--- config.mk ---
export PLATFORM = ihp-sg13g2
export DESIGN_NAME = bram_pipelined_adapter
export DESIGN_NICKNAME = d
export VERILOG_FILES = /design/src/rtl/bram_pipelined_adapter.sv
export SDC_FILE = /design/constraint.sdc
export NUM_CORES = 1
export LEC_CHECK = 0
export BUFFER_PORTS_ARGS = -buffer_cell sg13g2_buf_2
export CAP_MARGIN = 10
export CORE_AREA = 20 20 304 307
export CTS_BUF_LIST = sg13g2_buf_2 sg13g2_buf_4 sg13g2_buf_8
export CTS_CLUSTER_SIZE = 8
export DETAILED_ROUTE_END_ITERATION = 10
export DIE_AREA = 0 0 324 327
export PLACE_DENSITY = 0.78
export SYNTH_ARGS = -nofsm -noshare
export SYNTH_HDL_FRONTEND = slang
export SYNTH_SLANG_ARGS = --single-unit
--- constraint.sdc ---
create_clock -name clk -period 6.6 [get_ports clk]
set_input_delay 0.99 -clock clk [delete_from_list [all_inputs] [get_ports clk]]
set_output_delay 0.99 -clock clk [all_outputs]
set_load 0.01 [all_outputs]
--- src/rtl/bram_pipelined_adapter.sv ---
// Arbitrates N ready/valid GPU channels onto one native BRAM port, one request per cycle,
// with pipelined reads returned in issue order as per-channel response pulses.
module bram_pipelined_adapter #(
  parameter int DATA_WIDTH    = 32,
  parameter int ADDR_WIDTH    = 32,
  parameter int NUM_CHANNELS  = 8,
  parameter int READ_LATENCY  = 1,
  parameter int WRITE_ENABLE  = 1,
  parameter int PRIORITY_MODE = 0
) (
  input  logic                                      clk,
  input  logic                                      reset,
  input  logic [NUM_CHANNELS-1:0]                   gpu_req_valid,
  output logic [NUM_CHANNELS-1:0]                   gpu_req_ready,
  input  logic [NUM_CHANNELS-1:0][ADDR_WIDTH-1:0]   gpu_req_addr,
  input  logic [NUM_CHANNELS-1:0]                   gpu_w_valid,
  input  logic [NUM_CHANNELS-1:0][DATA_WIDTH-1:0]   gpu_w_data,
  input  logic [NUM_CHANNELS-1:0][DATA_WIDTH/8-1:0] gpu_w_strb,
  output logic [NUM_CHANNELS-1:0]                   gpu_w_ready,
  output logic [NUM_CHANNELS-1:0]                   gpu_resp_valid,
  output logic [NUM_CHANNELS-1:0][DATA_WIDTH-1:0]   gpu_resp_data,
  output logic                                      bram_en,
  output logic [ADDR_WIDTH-1:0]                     bram_addr,
  output logic [DATA_WIDTH/8-1:0]                   bram_we,
  output logic [DATA_WIDTH-1:0]                     bram_din,
  input  logic [DATA_WIDTH-1:0]                     bram_dout,
  output logic                                      idle
);

  localparam int STRB_W = DATA_WIDTH / 8;
  localparam int ID_W   = (NUM_CHANNELS > 1) ? $clog2(NUM_CHANNELS) : 1;
  localparam int STAGES = READ_LATENCY + 1;

  typedef struct packed {
    logic            valid;
    logic [ID_W-1:0] id;
  } rd_tag_t;

  logic [NUM_CHANNELS-1:0] req;
  logic [NUM_CHANNELS-1:0] wr;
  logic                    grant_valid;
  logic [ID_W-1:0]         grant_id;
  logic                    grant_write;
  logic [ID_W-1:0]         cand;

  logic [ID_W-1:0]         last_grant_q, last_grant_d;
  logic                    en_q, en_d;
  logic [STRB_W-1:0]       we_q, we_d;
  logic [ADDR_WIDTH-1:0]   addr_q, addr_d;
  logic [DATA_WIDTH-1:0]   din_q, din_d;
  rd_tag_t [STAGES-1:0]    pipe_q, pipe_d;
  rd_tag_t                 tail;

  logic [NUM_CHANNELS-1:0]                 resp_valid_q, resp_valid_d;
  logic [NUM_CHANNELS-1:0][DATA_WIDTH-1:0] resp_data_q, resp_data_d;

  // A channel's write strobe alone raises a request only when writes are supported.
  always_comb begin
    req = gpu_req_valid;
    wr  = '0;
    if (WRITE_ENABLE != 0) begin
      req = gpu_req_valid | gpu_w_valid;
      wr  = gpu_w_valid;
    end
  end

  always_comb begin
    // NOTE: every signal written here gets a default first, so no latch can be inferred.
    grant_valid = 1'b0;
    grant_id    = '0;
    cand        = '0;
    if (PRIORITY_MODE != 0) begin
      for (int i = NUM_CHANNELS - 1; i >= 0; i--) begin
        if (req[i]) begin
          grant_valid = 1'b1;
          grant_id    = ID_W'(i);
        end
      end
    end else begin
      for (int k = 1; k <= NUM_CHANNELS; k++) begin
        cand = ID_W'((int'(last_grant_q) + k) % NUM_CHANNELS);
        if (!grant_valid && req[cand]) begin
          grant_valid = 1'b1;
          grant_id    = cand;
        end
      end
    end
    if (!reset) grant_valid = 1'b0;
    grant_write = grant_valid & wr[grant_id];
  end

  assign gpu_req_ready = grant_valid ? (NUM_CHANNELS'(1) << grant_id) : '0;
  assign gpu_w_ready   = (WRITE_ENABLE != 0) ? gpu_req_ready : '0;

  // Request side: the BRAM command register and the read-tag shift pipeline.
  always_comb begin
    en_d         = grant_valid;
    we_d         = '0;
    addr_d       = addr_q;
    din_d        = din_q;
    last_grant_d = last_grant_q;
    if (grant_valid) begin
      addr_d       = gpu_req_addr[grant_id];
      last_grant_d = grant_id;
      if (grant_write) begin
        we_d  = gpu_w_strb[grant_id];
        din_d = gpu_w_data[grant_id];
      end
    end
    pipe_d[0].valid = grant_valid & ~grant_write;
    pipe_d[0].id    = grant_id;
    for (int s = 1; s < STAGES; s++) pipe_d[s] = pipe_q[s-1];
  end

  // The last tag stage lines up with the cycle in which bram_dout carries its data.
  always_comb begin
    tail         = pipe_q[READ_LATENCY];
    resp_valid_d = '0;
    resp_data_d  = resp_data_q;
    if (tail.valid) begin
      resp_valid_d[tail.id] = 1'b1;
      resp_data_d[tail.id]  = bram_dout;
    end
    idle = ~en_q;
    for (int s = 0; s < STAGES; s++) begin
      if (pipe_q[s].valid) idle = 1'b0;
    end
  end

  always_ff @(posedge clk or negedge reset) begin
    if (!reset) begin
      en_q         <= 1'b0;
      we_q         <= '0;
      addr_q       <= '0;
      din_q        <= '0;
      last_grant_q <= ID_W'(NUM_CHANNELS - 1);
      pipe_q       <= '0;
      resp_valid_q <= '0;
      // NOTE: the response data array is reset because its value is visible on the
      // ports; the BRAM contents behind this adapter are never reset.
      resp_data_q  <= '0;
    end else begin
      // NOTE: non-blocking updates make every register sample the same pre-edge values.
      en_q         <= en_d;
      we_q         <= we_d;
      addr_q       <= addr_d;
      din_q        <= din_d;
      last_grant_q <= last_grant_d;
      pipe_q       <= pipe_d;
      resp_valid_q <= resp_valid_d;
      resp_data_q  <= resp_data_d;
    end
  end

  assign bram_en        = en_q;
  assign bram_we        = we_q;
  assign bram_addr      = addr_q;
  assign bram_din       = din_q;
  assign gpu_resp_valid = resp_valid_q;
  assign gpu_resp_data  = resp_data_q;

endmodule

--- ihp-sg13g2_excerpts/config.mk ---
# Excerpt of ihp-sg13g2/config.mk
# The design's config.mk overrides what is set with ?=.
export DONT_USE_CELLS += \
sg13g2_lgcp_1 \
sg13g2_sighold \
sg13g2_slgcp_1 \
sg13g2_dfrbp_2
export MIN_ROUTING_LAYER    ?= Metal2
export MAX_ROUTING_LAYER    ?= Metal5
--- ihp-sg13g2_excerpts/tech.lef ---
# Excerpt of ihp-sg13g2/lef/sg13g2_tech.lef
LAYER Metal2
  TYPE ROUTING ;
  DIRECTION VERTICAL ;
  PITCH 0.48 ;
  WIDTH 0.20 ;
END Metal2
LAYER Metal3
  TYPE ROUTING ;
  DIRECTION HORIZONTAL ;
  PITCH 0.42 ;
  WIDTH 0.20 ;
END Metal3
LAYER Metal4
  TYPE ROUTING ;
  DIRECTION VERTICAL ;
  PITCH 0.48 ;
  WIDTH 0.20 ;
END Metal4
LAYER Metal5
  TYPE ROUTING ;
  DIRECTION HORIZONTAL ;
  PITCH 0.42 ;
  WIDTH 0.20 ;
END Metal5
# Excerpt of ihp-sg13g2/lef/sg13g2_stdcell.lef
SITE CoreSite
  CLASS CORE ;
  SIZE 0.48 BY 3.78 ;
END CoreSite
--- ihp-sg13g2_excerpts/setRC.tcl ---
# Excerpt of ihp-sg13g2/setRC.tcl
# Resistance in kohm and capacitance in pF, per um of wire. Final timing uses extracted values instead.
set_layer_rc -layer Metal2 -resistance 2.53519E-03 -capacitance 1.69121E-04
set_layer_rc -layer Metal3 -resistance 1.54329E-03 -capacitance 1.82832E-04
set_layer_rc -layer Metal4 -resistance 6.31424E-04 -capacitance 1.66454E-04
set_layer_rc -layer Metal5 -resistance 6.84051E-04 -capacitance 8.57431E-05
set_wire_rc -signal -resistance 2.07259E-03 -capacitance 1.73072E-04
set_wire_rc -clock -resistance 2.48603E-03 -capacitance 1.44812E-04
--- ihp-sg13g2_excerpts/cells.lib ---
/* Parts of the Liberty data used for synthesis and timing (excerpt, values as in the source). It
   holds, for a selection of cell families, the type with the most total area after synthesis of the
   first run. It also covers part of the worst setup path after synthesis of the first run. Delay
   tables are given for some arcs of that path. Further tables are examples, with their first few
   index points only. Everything else is left out. */
/* ihp-sg13g2/lib/sg13g2_stdcell_typ_1p20V_25C.lib */
library (sg13g2_stdcell_typ_1p20V_25C) {
  delay_model : table_lookup;
  capacitive_load_unit (1,pf);
  leakage_power_unit : "1pW";
  time_unit : "1ns";
  voltage_unit : "1V";
  nom_temperature : 25;
  nom_voltage : 1.2;
  operating_conditions (sg13g2_stdcell_typ_1p20V_25C) {
    process : 1;
    temperature : 25;
    voltage : 1.2;
  }
  lu_table_template (TIMING_DELAY_7x7ds1) {
    variable_1 : input_net_transition;
    variable_2 : total_output_net_capacitance;
  }
  power_lut_template (passive_POWER_7x1ds1) {
    variable_1 : input_transition_time;
  }
  cell (sg13g2_a22oi_1) {
    area : 10.8486;
    cell_leakage_power : 138.865;
    pin (Y) {
      direction : "output";
      function : "!((A1*A2)+(B1*B2))";
    }
    pin (A1) {
      direction : "input";
      capacitance : 0.00310361;
    }
    pin (A2) {
      direction : "input";
      capacitance : 0.00309569;
    }
    pin (B1) {
      direction : "input";
      capacitance : 0.00303787;
    }
    pin (B2) {
      direction : "input";
      capacitance : 0.00301539;
    }
  }
  cell (sg13g2_buf_1) {
    area : 7.2576;
    cell_leakage_power : 110.317;
    pin (X) {
      direction : "output";
      function : "A";
    }
    pin (A) {
      direction : "input";
      capacitance : 0.00226339;
    }
  }
  cell (sg13g2_dfrbpq_1) {
    area : 48.9888;
    cell_leakage_power : 510.516;
    pin (Q) {
      direction : "output";
      function : "IQ";
    }
    pin (CLK) {
      direction : "input";
      capacitance : 0.00276968;
      internal_power () {
        rise_power (passive_POWER_7x1ds1) {
          index_1 ("0.0186, 0.0966, 0.174");
          values ( \
            "0.0110468, 0.0106605, 0.0106869" \
          );
        }
      }
    }
    pin (D) {
      direction : "input";
      capacitance : 0.00141962;
    }
    pin (RESET_B) {
      direction : "input";
      capacitance : 0.00508666;
    }
    ff (IQ,IQN) {
      clear : "RESET_B'";
      clocked_on : "CLK";
      next_state : "D";
    }
  }
  cell (sg13g2_inv_1) {
    area : 5.4432;
    pin (Y) {
      direction : "output";
      function : "!(A)";
      timing () {
        related_pin : "A";
        timing_sense : negative_unate;
        timing_type : combinational;
        cell_fall (TIMING_DELAY_7x7ds1) {
          index_1 ("0.0186, 0.0966, 0.174, 0.3294, 0.6408, 1.263, 2.5074");
          index_2 ("0.001, 0.0234, 0.039, 0.0648, 0.108, 0.18, 0.3");
          values ( \
            "0.0198838, 0.0721482, 0.106608, 0.163526, 0.258838, 0.417664, 0.68239", \
            "0.0396842, 0.11785, 0.155482, 0.21366, 0.309006, 0.467732, 0.732414", \
            "0.0504068, 0.151895, 0.196172, 0.259858, 0.357974, 0.517016, 0.781368", \
            "0.0639681, 0.20284, 0.259958, 0.33725, 0.447722, 0.613551, 0.87889", \
            "0.0825663, 0.278092, 0.355484, 0.457674, 0.59548, 0.788178, 1.07181", \
            "0.10692, 0.382434, 0.493138, 0.633677, 0.820791, 1.06594, 1.40599", \
            "0.138582, 0.518518, 0.678865, 0.883179, 1.1421, 1.4823, 1.92415" \
          );
        }
      }
    }
    pin (A) {
      direction : "input";
      capacitance : 0.00286745;
    }
  }
  cell (sg13g2_mux2_1) {
    area : 18.144;
    cell_leakage_power : 246.339;
    pin (X) {
      direction : "output";
      function : "(!S*A0)+(S*A1)";
    }
    pin (A0) {
      direction : "input";
      capacitance : 0.00278055;
    }
    pin (A1) {
      direction : "input";
      capacitance : 0.00288461;
    }
    pin (S) {
      direction : "input";
      capacitance : 0.00505031;
    }
  }
  cell (sg13g2_mux4_1) {
    area : 38.1024;
    pin (X) {
      direction : "output";
      function : "(A0*(!S0*!S1))+(A1*(S0*!S1))+(A2*(!S0*S1))+(A3*(S0*S1))";
      timing () {
        related_pin : "A2";
        timing_sense : positive_unate;
        timing_type : combinational;
        cell_fall (TIMING_DELAY_7x7ds1) {
          index_1 ("0.0186, 0.0966, 0.174, 0.3294, 0.6408, 1.263, 2.5074");
          index_2 ("0.001, 0.0234, 0.039, 0.0648, 0.108, 0.18, 0.3");
          values ( \
            "0.169884, 0.250933, 0.290518, 0.351305, 0.448405, 0.608069, 0.873406", \
            "0.201829, 0.282889, 0.322916, 0.383259, 0.48058, 0.640507, 0.905618", \
            "0.227137, 0.308401, 0.348543, 0.40936, 0.506572, 0.666273, 0.931593", \
            "0.26871, 0.352597, 0.393311, 0.454309, 0.551826, 0.71173, 0.977068", \
            "0.330393, 0.419352, 0.461079, 0.523465, 0.621845, 0.782009, 1.04729", \
            "0.414134, 0.513587, 0.557748, 0.622727, 0.72157, 0.882173, 1.14754", \
            "0.521825, 0.639629, 0.688975, 0.756961, 0.860346, 1.02188, 1.28795" \
          );
        }
      }
    }
    pin (A0) {
      direction : "input";
      capacitance : 0.0027824;
    }
    pin (A1) {
      direction : "input";
      capacitance : 0.00275974;
    }
    pin (A2) {
      direction : "input";
      capacitance : 0.00278105;
    }
    pin (A3) {
      direction : "input";
      capacitance : 0.00284281;
    }
    pin (S0) {
      direction : "input";
      capacitance : 0.00824878;
    }
    pin (S1) {
      direction : "input";
      capacitance : 0.00501805;
    }
  }
  cell (sg13g2_o21ai_1) {
    area : 9.072;
    cell_leakage_power : 126.64;
    pin (Y) {
      direction : "output";
      function : "!((A1+A2)*B1)";
    }
    pin (A1) {
      direction : "input";
      capacitance : 0.00337155;
    }
    pin (A2) {
      direction : "input";
      capacitance : 0.0033406;
    }
    pin (B1) {
      direction : "input";
      capacitance : 0.00320963;
    }
  }
}
## The excerpt's cells in the synthesized netlist of the first run

Instances and area:

| library cell | number | area of all instances (um^2) |
|---|---|---|
| dfrbpq_1 | 344 | 16852.1 |
| mux2_1 | 372 | 6749.6 |
| mux4_1 | 90 | 3429.2 |
| a22oi_1 | 88 | 954.7 |
| buf_1 | 91 | 660.4 |
| o21ai_1 | 69 | 626.0 |
| inv_1 | 65 | 353.8 |
| other types (28) | 345 | 3793.9 |
| all cells | 1464 | 33419.7 |

## Cell delays on the worst setup path before layout of the first run

OpenSTA, ideal clock, no wires.

- Kind: input to output
- Input arrival: 0.9900 ns

Arc by arc:

| library cell | pins | transitions | input transition (ns) | load (pF) | cell delay (ns) |
|---|---|---|---|---|---|
| buf_2 | A->X | rise->rise | 0.0000 | 0.0219 | 0.0790 |
| nor2_2 | A->Y | rise->fall | 0.0550 | 0.0087 | 0.0473 |
| mux4_1 | A2->X | fall->fall | 0.0315 | 0.0086 | 0.2028 |
| mux2_1 | A0->X | fall->fall | 0.0557 | 0.0084 | 0.1371 |
| buf_8 | A->X | fall->fall | 0.0511 | 0.0134 | 0.0829 |
| and4_1 | C->X | fall->fall | 0.0218 | 0.0084 | 0.0940 |
| buf_8 | A->X | fall->fall | 0.0401 | 0.0150 | 0.0782 |
| a221oi_1 | B2->Y | fall->rise | 0.0220 | 0.0033 | 0.1291 |
| o21ai_1 | B1->Y | rise->fall | 0.1110 | 0.0029 | 0.0634 |
| a22oi_1 | B1->Y | fall->rise | 0.0463 | 0.0039 | 0.0850 |
| buf_4 | A->X | rise->rise | 0.0762 | 0.0341 | 0.1290 |
| buf_8 | A->X | rise->rise | 0.0523 | 0.0324 | 0.0846 |
| buf_4 | A->X | rise->rise | 0.0310 | 0.0334 | 0.1040 |
| buf_4 | A->X | rise->rise | 0.0503 | 0.0300 | 0.1116 |
| inv_1 | A->Y | rise->fall | 0.0476 | 0.0136 | 0.0621 |
| nor3_1 | B->Y | fall->rise | 0.0520 | 0.0123 | 0.1831 |
| buf_1 | A->X | rise->rise | 0.1951 | 0.0100 | 0.1348 |

- Arrival: 2.7979 ns
- Required time: 5.6100 ns
- Setup slack: 2.8121 ns

==> qor.yml, run 1 <==
drt-total-wl_um: 119500
drt-pass1-iter-count: 5
dp_cells: 2426
end_kind: "register"
use_metal4_pct: 1.174
dieWidth_um: 324
place_area_um2: 41460
period_needed_ns: 4.444
htree_levels: 3
numCtsBuffers: 53
postLayoutCellArea_um2: 42830
synth_common_cells: "mux2_1 (372), dfrbpq_1 (344), buf_1 (91)"
power_frac_clock_pct: 9.8
p_per_area_nw_per_um2: 275.5
relSlewSlack_pct: 61.36
maxCapViolCount: 0
drtIter0Drc: 1165
cts-root-buf: "buf_8"
syn_avg_cell_area_um2: 22.83
synth_nets: 2058
hold_path_class: "reg -> reg"
syn_area_um2: 33420
leakagePower_uw: 2.698
die_h_um: 327
synth-seq-area-share_pct: 50.43
drive_gt1_share_pct: 40.83
p_comb_share_pct: 50.2
critPathMaxFanout: 8
pwr-share-seq_pct: 39.9
synth_top_area_share_pct: 50.43
tns_ns: 0
finalWeightedCongestion: 0.7526
ant_nets: 0
io_pins: 944
cp.required_ns: 6.77
path_class: "in -> reg"
postCtsHoldBufs: 0
status: "completed"
worstMarginPinSlew_ns: 0.9690
num_rows: 75
design.die.area_um2: 105900
metal3_usage_pct: 25.21
wire_per_inst_um: 48.05
slew_viol_final: 0
finish.utilization_pct: 53.26
finalCritPeriodShare_pct: 67.33
post_cts_resized: 0
drc: 0
syn_inst: 1464
synth_seq_cells: 344
synth_top_area_cell: "dfrbpq_1"
hpwl_um: 103600
syn_to_final_growth_pct: 28.15
hold_viol: 0
start_kind: "input port"
cts_setup_buffers: 0
grt_overflow: 0
insertedDiodeCount: 0
netSwitchingPower_uw: 3791
max_freq_ghz: 0.2250
instances_no_fill: 2486
synth_cell_types: 35
finalSetupViolCount: 0
core_area_um2: 80420
tap_cells: 0
skew_ns: 0.01334
cts_buffer_depth: 3
busiest_layer: "Metal2"
grt_pass1_wl_um: 162600
fin_nets: 3075
cts_sinks: 344
synth-main-ff-cell: "dfrbpq_1"
antenna_found_initial: 0
use_metal2_pct: 29.87
grt_pass1_vias: 17470
viasPerCell: 6.657
rsz0062_at_grt: "false"
cts_tree: "built"
worst_slack_ns: 2.156
yosysMostFrequentCell: "mux2_1"
place_ws_ns: 1.972
clk_pin_slew_ns: 0.03
initial_core_util_pct: 41.56
grt_max_degree: 9
switching_share_pct: 32.12
arrival_ns: 4.62
ys_top_cells_by_area: "dfrbpq_1 (50%), mux2_1 (20%), mux4_1 (10%)"
yosysWarnings: 1
fanout_violations: 0
vias: 16550
peakVddDrop_uv: 3134
clk_latency_ns: 0.30
io_buffer_count: 943
track_usage_pct: 14.05
internal-power_uw: 8008
[layout make-up]
class | instances | area, µm²
repair buffers | 1142 | 9999
inverters | 70 | 401.0
clock inverters | 3 | 23.59
clock buffers | 57 | 1344
flip-flops and latches | 344 | 16850
multi-input cells | 870 | 14210
fillers | 4190 | 37590
[placed cells by master, fill, tap and decap left out, types with 2 or more instances in the layout]
cell type	count
a21oi_1	53
dfrbpq_1	344
nor2b_1	4
inv_1	66
a22oi_1	88
mux2_1	372
and2_1	3
buf_1	199
nor4_1	3
and3_1	4
buf_8	57
a21o_1	22
inv_4	4
nand2_1	14
buf_2	943
nor3_2	2
or4_1	4
nand3b_1	25
nor2_1	58
mux4_1	90
nand3_1	4
or2_1	10
a221oi_1	8
o21ai_1	69
inv_2	3
nor2_2	5
nand2b_1	5
nor3_1	22
[through the flow]
stage	hold slack, ns	total power, µW
2_1_floorplan	0.1836	8847
3_5_place_dp	0.1848	10540
4_1_cts	0.1935	11700
5_1_grt	0.1973	12240
3_3_place_gp	0.1851	10410
6_report	0.1933	11800
[logic make-up (layout without fill, tap and decap cells)]
kind of cell | count (synthesis) | count (layout) | share of synthesized area (%)
xor gates and xnor gates | 2 | 2 | 0.08687
AOI/OAI and AO/OA | 240 | 240 | 7.352
DFF | 344 | 344 | 50.43
buffers and inverters | 250 | 1272 | 7.063
muxes | 462 | 462 | 30.46
and+or+nand+nor | 166 | 166 | 4.615
[metal layers]
metal	share of wire, %	up-vias	routed length (µm)
Metal5	0.85	-	1020
Metal4	5.4	42	6503
Metal3	50	712	59510
Metal2	44	8059	52420
Metal1	-	7737	-
[power by group through the flow]
stage               Combinational [µW]  Sequential [µW]  Clock, µW
floorplan                         4100             4750          0
global placement                  5700             4710          0
detailed placement                5820             4720          0
CTS                               5830             4710       1160
global route                      6230             4780       1230
finish                            5930             4710       1160
[sequential cells by signal (all words and copies together), names as in the netlist]
signal and count:
pipe_q 4, last_grant_q 3, bram_en 1, bram_we 4
bram_addr 32, gpu_resp_valid 8, pipe_d 4, bram_din 32
gpu_resp_data 256
[worst max-delay path, stage by stage]
cell and delay [ns]:
buf_2 0.07, or2_1 0.17, mux2_1 0.14, a221oi_1 0.38, nand3_1 0.17, a221oi_1 0.18
nor2_1 0.06, a22oi_1 0.25, buf_1 0.27, buf_1 0.23, buf_1 0.30, buf_1 0.33
buf_1 0.34, buf_1 0.28, mux4_1 0.28, a22oi_1 0.10, o21ai_1 0.05
[path summary, 6_finish.rpt]
path                                      end             from  cells past startpoint  slack [ns]
max                             bram_addr[21]   gpu_w_valid[2]                     17        2.16
min                                 pipe_q[4]        pipe_d[4]                      0        0.19
max reg2reg                     bram_addr[21]  last_grant_q[1]                     18        2.36
min reg2reg                         pipe_q[4]        pipe_d[4]                      0        0.19
max in group asynchronous  gpu_resp_data[248]            reset                      9        3.71
min in group asynchronous        bram_addr[0]            reset                      2        1.12
Note: power is estimated with default switching activity, not from simulation.
==> inputs of run 2 (changes only) <==
clock period = 4.15 ns   (was 6.6 ns; I/O delays follow)
==> run 2 against run 1 <==
Against the previous run:
- power up 60%
- cell count up 0.24%
- worst setup slack lost 1.7 ns
- utilization rose by 0.063 points
- combinational power rose by 60%
- count of clock-buffer cells in the layout stayed put
- sequential power rose by 59%
- hold slack got worse by 0.0021 ns
- clock skew about the same
- routed wire length is 1.0% higher
- largest cell class unchanged
==> qor.yml, run 2 (synthesis results as in run 1) <==
status: "completed"
path_class: "reg -> out"
max_freq_ghz: 0.2736
cts-root-buf: "buf_8"
peakVddDrop_uv: 5664
track_usage_pct: 14.30
design.die.area_um2: 105900
layout_common_cells: "buf_2 (948), mux2_1 (372), dfrbpq_1 (344), buf_1 (203), mux4_1 (90)"
drive_gt1_share_pct: 40.85
p_per_area_nw_per_um2: 439.5
slew_viol_final: 0
grt_overflow: 0
io_pins: 944
r2r_start: "last_grant_q[0]"
finalWeightedCongestion: 0.7426
rrSetupSlack_ns: 0.58
insertedDiodeCount: 0
wire_per_inst_um: 48.44
drtIter0Drc: 1202
numCtsBuffers: 52
clk_latency_ns: 0.31
hold_viol: 0
cts_sinks: 344
fanout_violations: 0
arrival_ns: 3.03
cts_setup_buffers: 0
largest_reg_flops: 256
num_rows: 75
n_fill_cell: 4247
worstMarginPinSlew_ns: 0.9023
finalSetupViolCount: 0
worstHoldEndpoint: "pipe_q[4]"
cts_buffer_depth: 3
grt_pass1_vias: 17780
drt-pass1-iter-count: 5
hold_path_class: "reg -> reg"
period_needed_ns: 3.655
antenna_found_initial: 0
tap_cells: 0
grt_max_degree: 9
maxCapViolCount: 0
relSlewSlack_pct: 64.01
finalCritPeriodShare_pct: 88.07
hpwl_um: 104100
place_area_um2: 41540
start_kind: "register"
fin_nets: 3083
die_h_um: 327
initial_core_util_pct: 41.56
critPathMaxFanout: 7
ant_nets: 0
hp-start: "pipe_d[4]"
postLayoutCellArea_um2: 42880
dieWidth_um: 324
worst_slack_ns: 0.4951
cp.required_ns: 3.53
clk_pin_slew_ns: 0.03
skew_ns: 0.01311
cts_tree: "built"
core_area_um2: 80420
drt-total-wl_um: 120700
end_kind: "primary output"
tns_ns: 0
final_common_cell: "buf_2"
leakagePower_uw: 2.685
htree_levels: 3
vias: 16670
ff2ff_path_depth: 15
drc: 0
post_cts_resized: 0
syn_to_final_growth_pct: 28.30
min_path_cells: 0
postCtsHoldBufs: 0
grt_pass1_wl_um: 165600
r2r-end: "bram_addr[21]"
rsz0062_at_grt: "false"
io_buffer_count: 943
viasPerCell: 6.689
place_ws_ns: 0.5341
run 2: changes by cell type in the layout (fill, tap and decap cells not counted):
| cell | delta |
|---|---|
| inv_4 | -1 |
| buf_2 | +5 |
| inv_1 | -1 |
| inv_2 | -1 |
| buf_1 | +4 |
run 2: layout make-up:
type | instances | area [µm²] | area share (%)
Timing Repair Buffer | 1151 | 10070 | 23.49
Multi-Input combinational cell | 870 | 14210 | 33.14
Clock buffer | 57 | 1344 | 3.135
Inverter | 70 | 401.0 | 0.9351
Sequential cell | 344 | 16850 | 39.30
run 2: power by group:
part           internal, µW  switching [µW]  total (µW)
logic                  4960            4550        9510
registers              6790             698        7480
clock network          1010             842        1850
total                 12800            6090       18800
run 2: worst max-delay path by stage:
stage | to | startpoint | cells after the start
after floorplan | gpu_w_ready[4] | gpu_w_valid[6] | 17
after global placement | bram_addr[21] | gpu_w_valid[2] | 15
after detailed placement | bram_addr[21] | gpu_w_valid[4] | 15
after CTS | gpu_req_ready[5] | last_grant_q[0] | 11
after global routing | gpu_req_ready[7] | last_grant_q[0] | 12
final | gpu_req_ready[5] | last_grant_q[0] | 11
run 2: metrics by stage:
| step | cells | hold slack [ns] | power [µW] | utilization, % |
|---|---|---|---|---|
| detailed placement | 2435 | 0.1974 | 16840 | 51.65 |
| global placement | 2435 | 0.1926 | 16610 | 51.65 |
| finish | 2492 | 0.1912 | 18850 | 53.32 |
| floorplan | 1464 | 0.1836 | 14070 | - |
| CTS | 2492 | 0.2037 | 18700 | 53.32 |
| global route | 2492 | 0.2104 | 19600 | 53.32 |
run 2: worst max-delay path: stages (launching register included):
cell      delay (ns)
dfrbpq_1        0.29
buf_1           0.23
buf_1           0.25
mux4_1          0.30
mux2_1          0.20
nor2b_2         0.13
a221oi_1        0.16
o21ai_1         0.08
a22oi_1         0.31
inv_1           0.29
nor3_1          0.31
buf_2           0.17
run 2: per-layer routing:
layer	vias up	wire (µm)	global-route usage, %	share of wire (%)
Metal1	7746	-	-	-
Metal2	8180	54020	31.33	45
Metal3	705	59340	25.00	49
Metal4	39	6187	0.9561	5.1
Metal5	-	1168	0.5019	0.97
==> inputs of run 3 (changes only) <==
CORE_AREA = 20 20 307 310   (was 20 20 304 307)
CTS_BUF_LIST = default   (was sg13g2_buf_2 sg13g2_buf_4 sg13g2_buf_8)
DIE_AREA = 0 0 327 330   (was 0 0 324 327)
PLACE_DENSITY = 0.76   (was 0.78)
==> run 3 against run 2 <==
Against the previous run:
- clock power up 63%
- power up 6.0%
- routed wire length up 0.55%
==> qor.yml, run 3 (synthesis results as in run 1) <==
rsz0062_at_grt: "false"
dr_wl_metal4_um: 6225
io_pins: 944
topRoutingLayerUsed: "Metal5"
fanout_violations: 0
hpwl_um: 102900
dp_cells: 2434
path_class: "reg -> reg"
end_kind: "register"
grt_overflow: 0
multi_input_area_um2: 14210
status: "completed"
numCtsBuffers: 52
critPathMaxFanout: 8
cts_buffer_depth: 3
p_per_area_nw_per_um2: 452.3
tns_ns: 0
power_frac_clock_pct: 15.1
metal3_length_um: 60670
htree_levels: 3
peakVddDrop_uv: 4492
finalCritPeriodShare_pct: 86.54
syn_to_final_growth_pct: 32.13
max_stage_delay_ns: 0.36
grt_pass1_vias: 17610
finalSetupViolCount: 0
design.die.area_um2: 107900
drt-total-wl_um: 121400
drive_gt1_share_pct: 40.99
grt_max_degree: 9
track_usage_pct: 13.96
cpMaxStageDelayCell: "a221oi_1"
max_freq_ghz: 0.2785
ant_nets: 0
maxCapViolCount: 0
slew_viol_final: 0
cts_setup_buffers: 0
n_fill_cell: 4250
clk_pin_slew_ns: 0.03
start_kind: "register"
arrival_ns: 3.75
p_comb_share_pct: 47.3
hold_path_class: "reg -> reg"
die_h_um: 330
vias: 17020
leakagePower_uw: 2.773
switching_share_pct: 30.94
worst-path-buf-inv: 7
pwr-share-seq_pct: 37.6
drt-pass1-iter-count: 5
relSlewSlack_pct: 62.15
clk_latency_ns: 0.29
drc: 0
postCtsHoldBufs: 0
num_rows: 76
netSwitchingPower_uw: 6181
regArea_um2: 16850
skew_ns: 0.01066
wire_per_inst_um: 48.73
io_buffer_count: 943
largest_reg_flops: 256
final_common_cell: "buf_2"
grt_pass1_wl_um: 163400
cpMostUsedCell: "buf_1"
crit_chain: "buf_1, buf_1, nor2_1, a221oi_1, nand2_1, a221oi_1, a22oi_1, inv_4, buf_1, buf_1, buf_1, buf_1, mux4_1, a22oi_1, o21ai_1"
insertedDiodeCount: 0
internal-power_uw: 13790
crit_family: "buffers and inverters"
period_needed_ns: 3.591
cts_tree: "built"
drtIter0Drc: 1248
tap_cells: 0
instances_no_fill: 2491
core_area_um2: 82320
cts_sinks: 344
drt-metal2-wl_um: 54080
antenna_found_initial: 0
cp.required_ns: 4.30
post_cts_resized: 0
finalWeightedCongestion: 0.7229
worstMarginPinSlew_ns: 0.9490
hold_viol: 0
fin_nets: 3082
dieWidth_um: 327
viasPerCell: 6.833
cts-root-buf: "buf_16"
layout_common_cells: "buf_2 (947), mux2_1 (372), dfrbpq_1 (344), buf_1 (199), mux4_1 (90)"
initial_core_util_pct: 40.60
## run 3: cell count changes in the layout (fill, tap and decap cells not counted)
cell    change
buf_2       -1
buf_8      -55
buf_1       -4
buf_4       +2
buf_16     +57
## run 3: routing by layer
| layer | vias to the layer above | GRT usage, % |
|---|---|---|
| Metal1 | 7758 | - |
| Metal2 | 8487 | 30.19 |
| Metal3 | 741 | 25.04 |
| Metal4 | 36 | 1.051 |
| Metal5 | - | 0.08529 |
## run 3: metrics by stage
step	util, %	area [µm²]	hold WS (ns)	total power (µW)	setup WS [ns]
CTS	53.64	44160	0.2016	19820	0.6269
detailed placement	50.50	41580	0.1974	16780	0.4214
finish	53.64	44160	0.2008	19980	0.5587
floorplan	-	33420	0.1836	14070	1.097
global placement	50.50	41580	0.1949	16560	0.6074
global route	53.64	44160	0.2091	20670	0.3188
## run 3: area by class of cell
type | count | area share, %
clock buffer | 57 | 5.855
sequential | 344 | 38.16
inverter | 70 | 0.9080
timing repair buffer | 1150 | 22.90
multi-input combinational | 870 | 32.18
## run 3: worst paths after layout
path / endpoint / slack [ns] / start / cells after the start
setup reg to reg: bram_addr[18] / 0.56 / last_grant_q[1] / 15
min in group asynchronous: gpu_resp_data[81] / 0.65 / reset / 1
hold reg to reg: pipe_q[5] / 0.20 / pipe_d[5] / 0
max in group asynchronous: bram_din[26] / 2.03 / reset / 7
hold / removal: pipe_q[5] / 0.20 / pipe_d[5] / 0
setup / recovery: bram_addr[18] / 0.56 / last_grant_q[1] / 15
## run 3: power groups by stage
stage | Combinational [µW] | Clock (µW) | Sequential (µW)
2_1_floorplan | 6520 | 0 | 7550
3_3_place_gp | 9100 | 0 | 7460
3_5_place_dp | 9290 | 0 | 7490
4_1_cts | 9320 | 3010 | 7490
5_1_grt | 9930 | 3130 | 7600
6_report | 9460 | 3010 | 7510
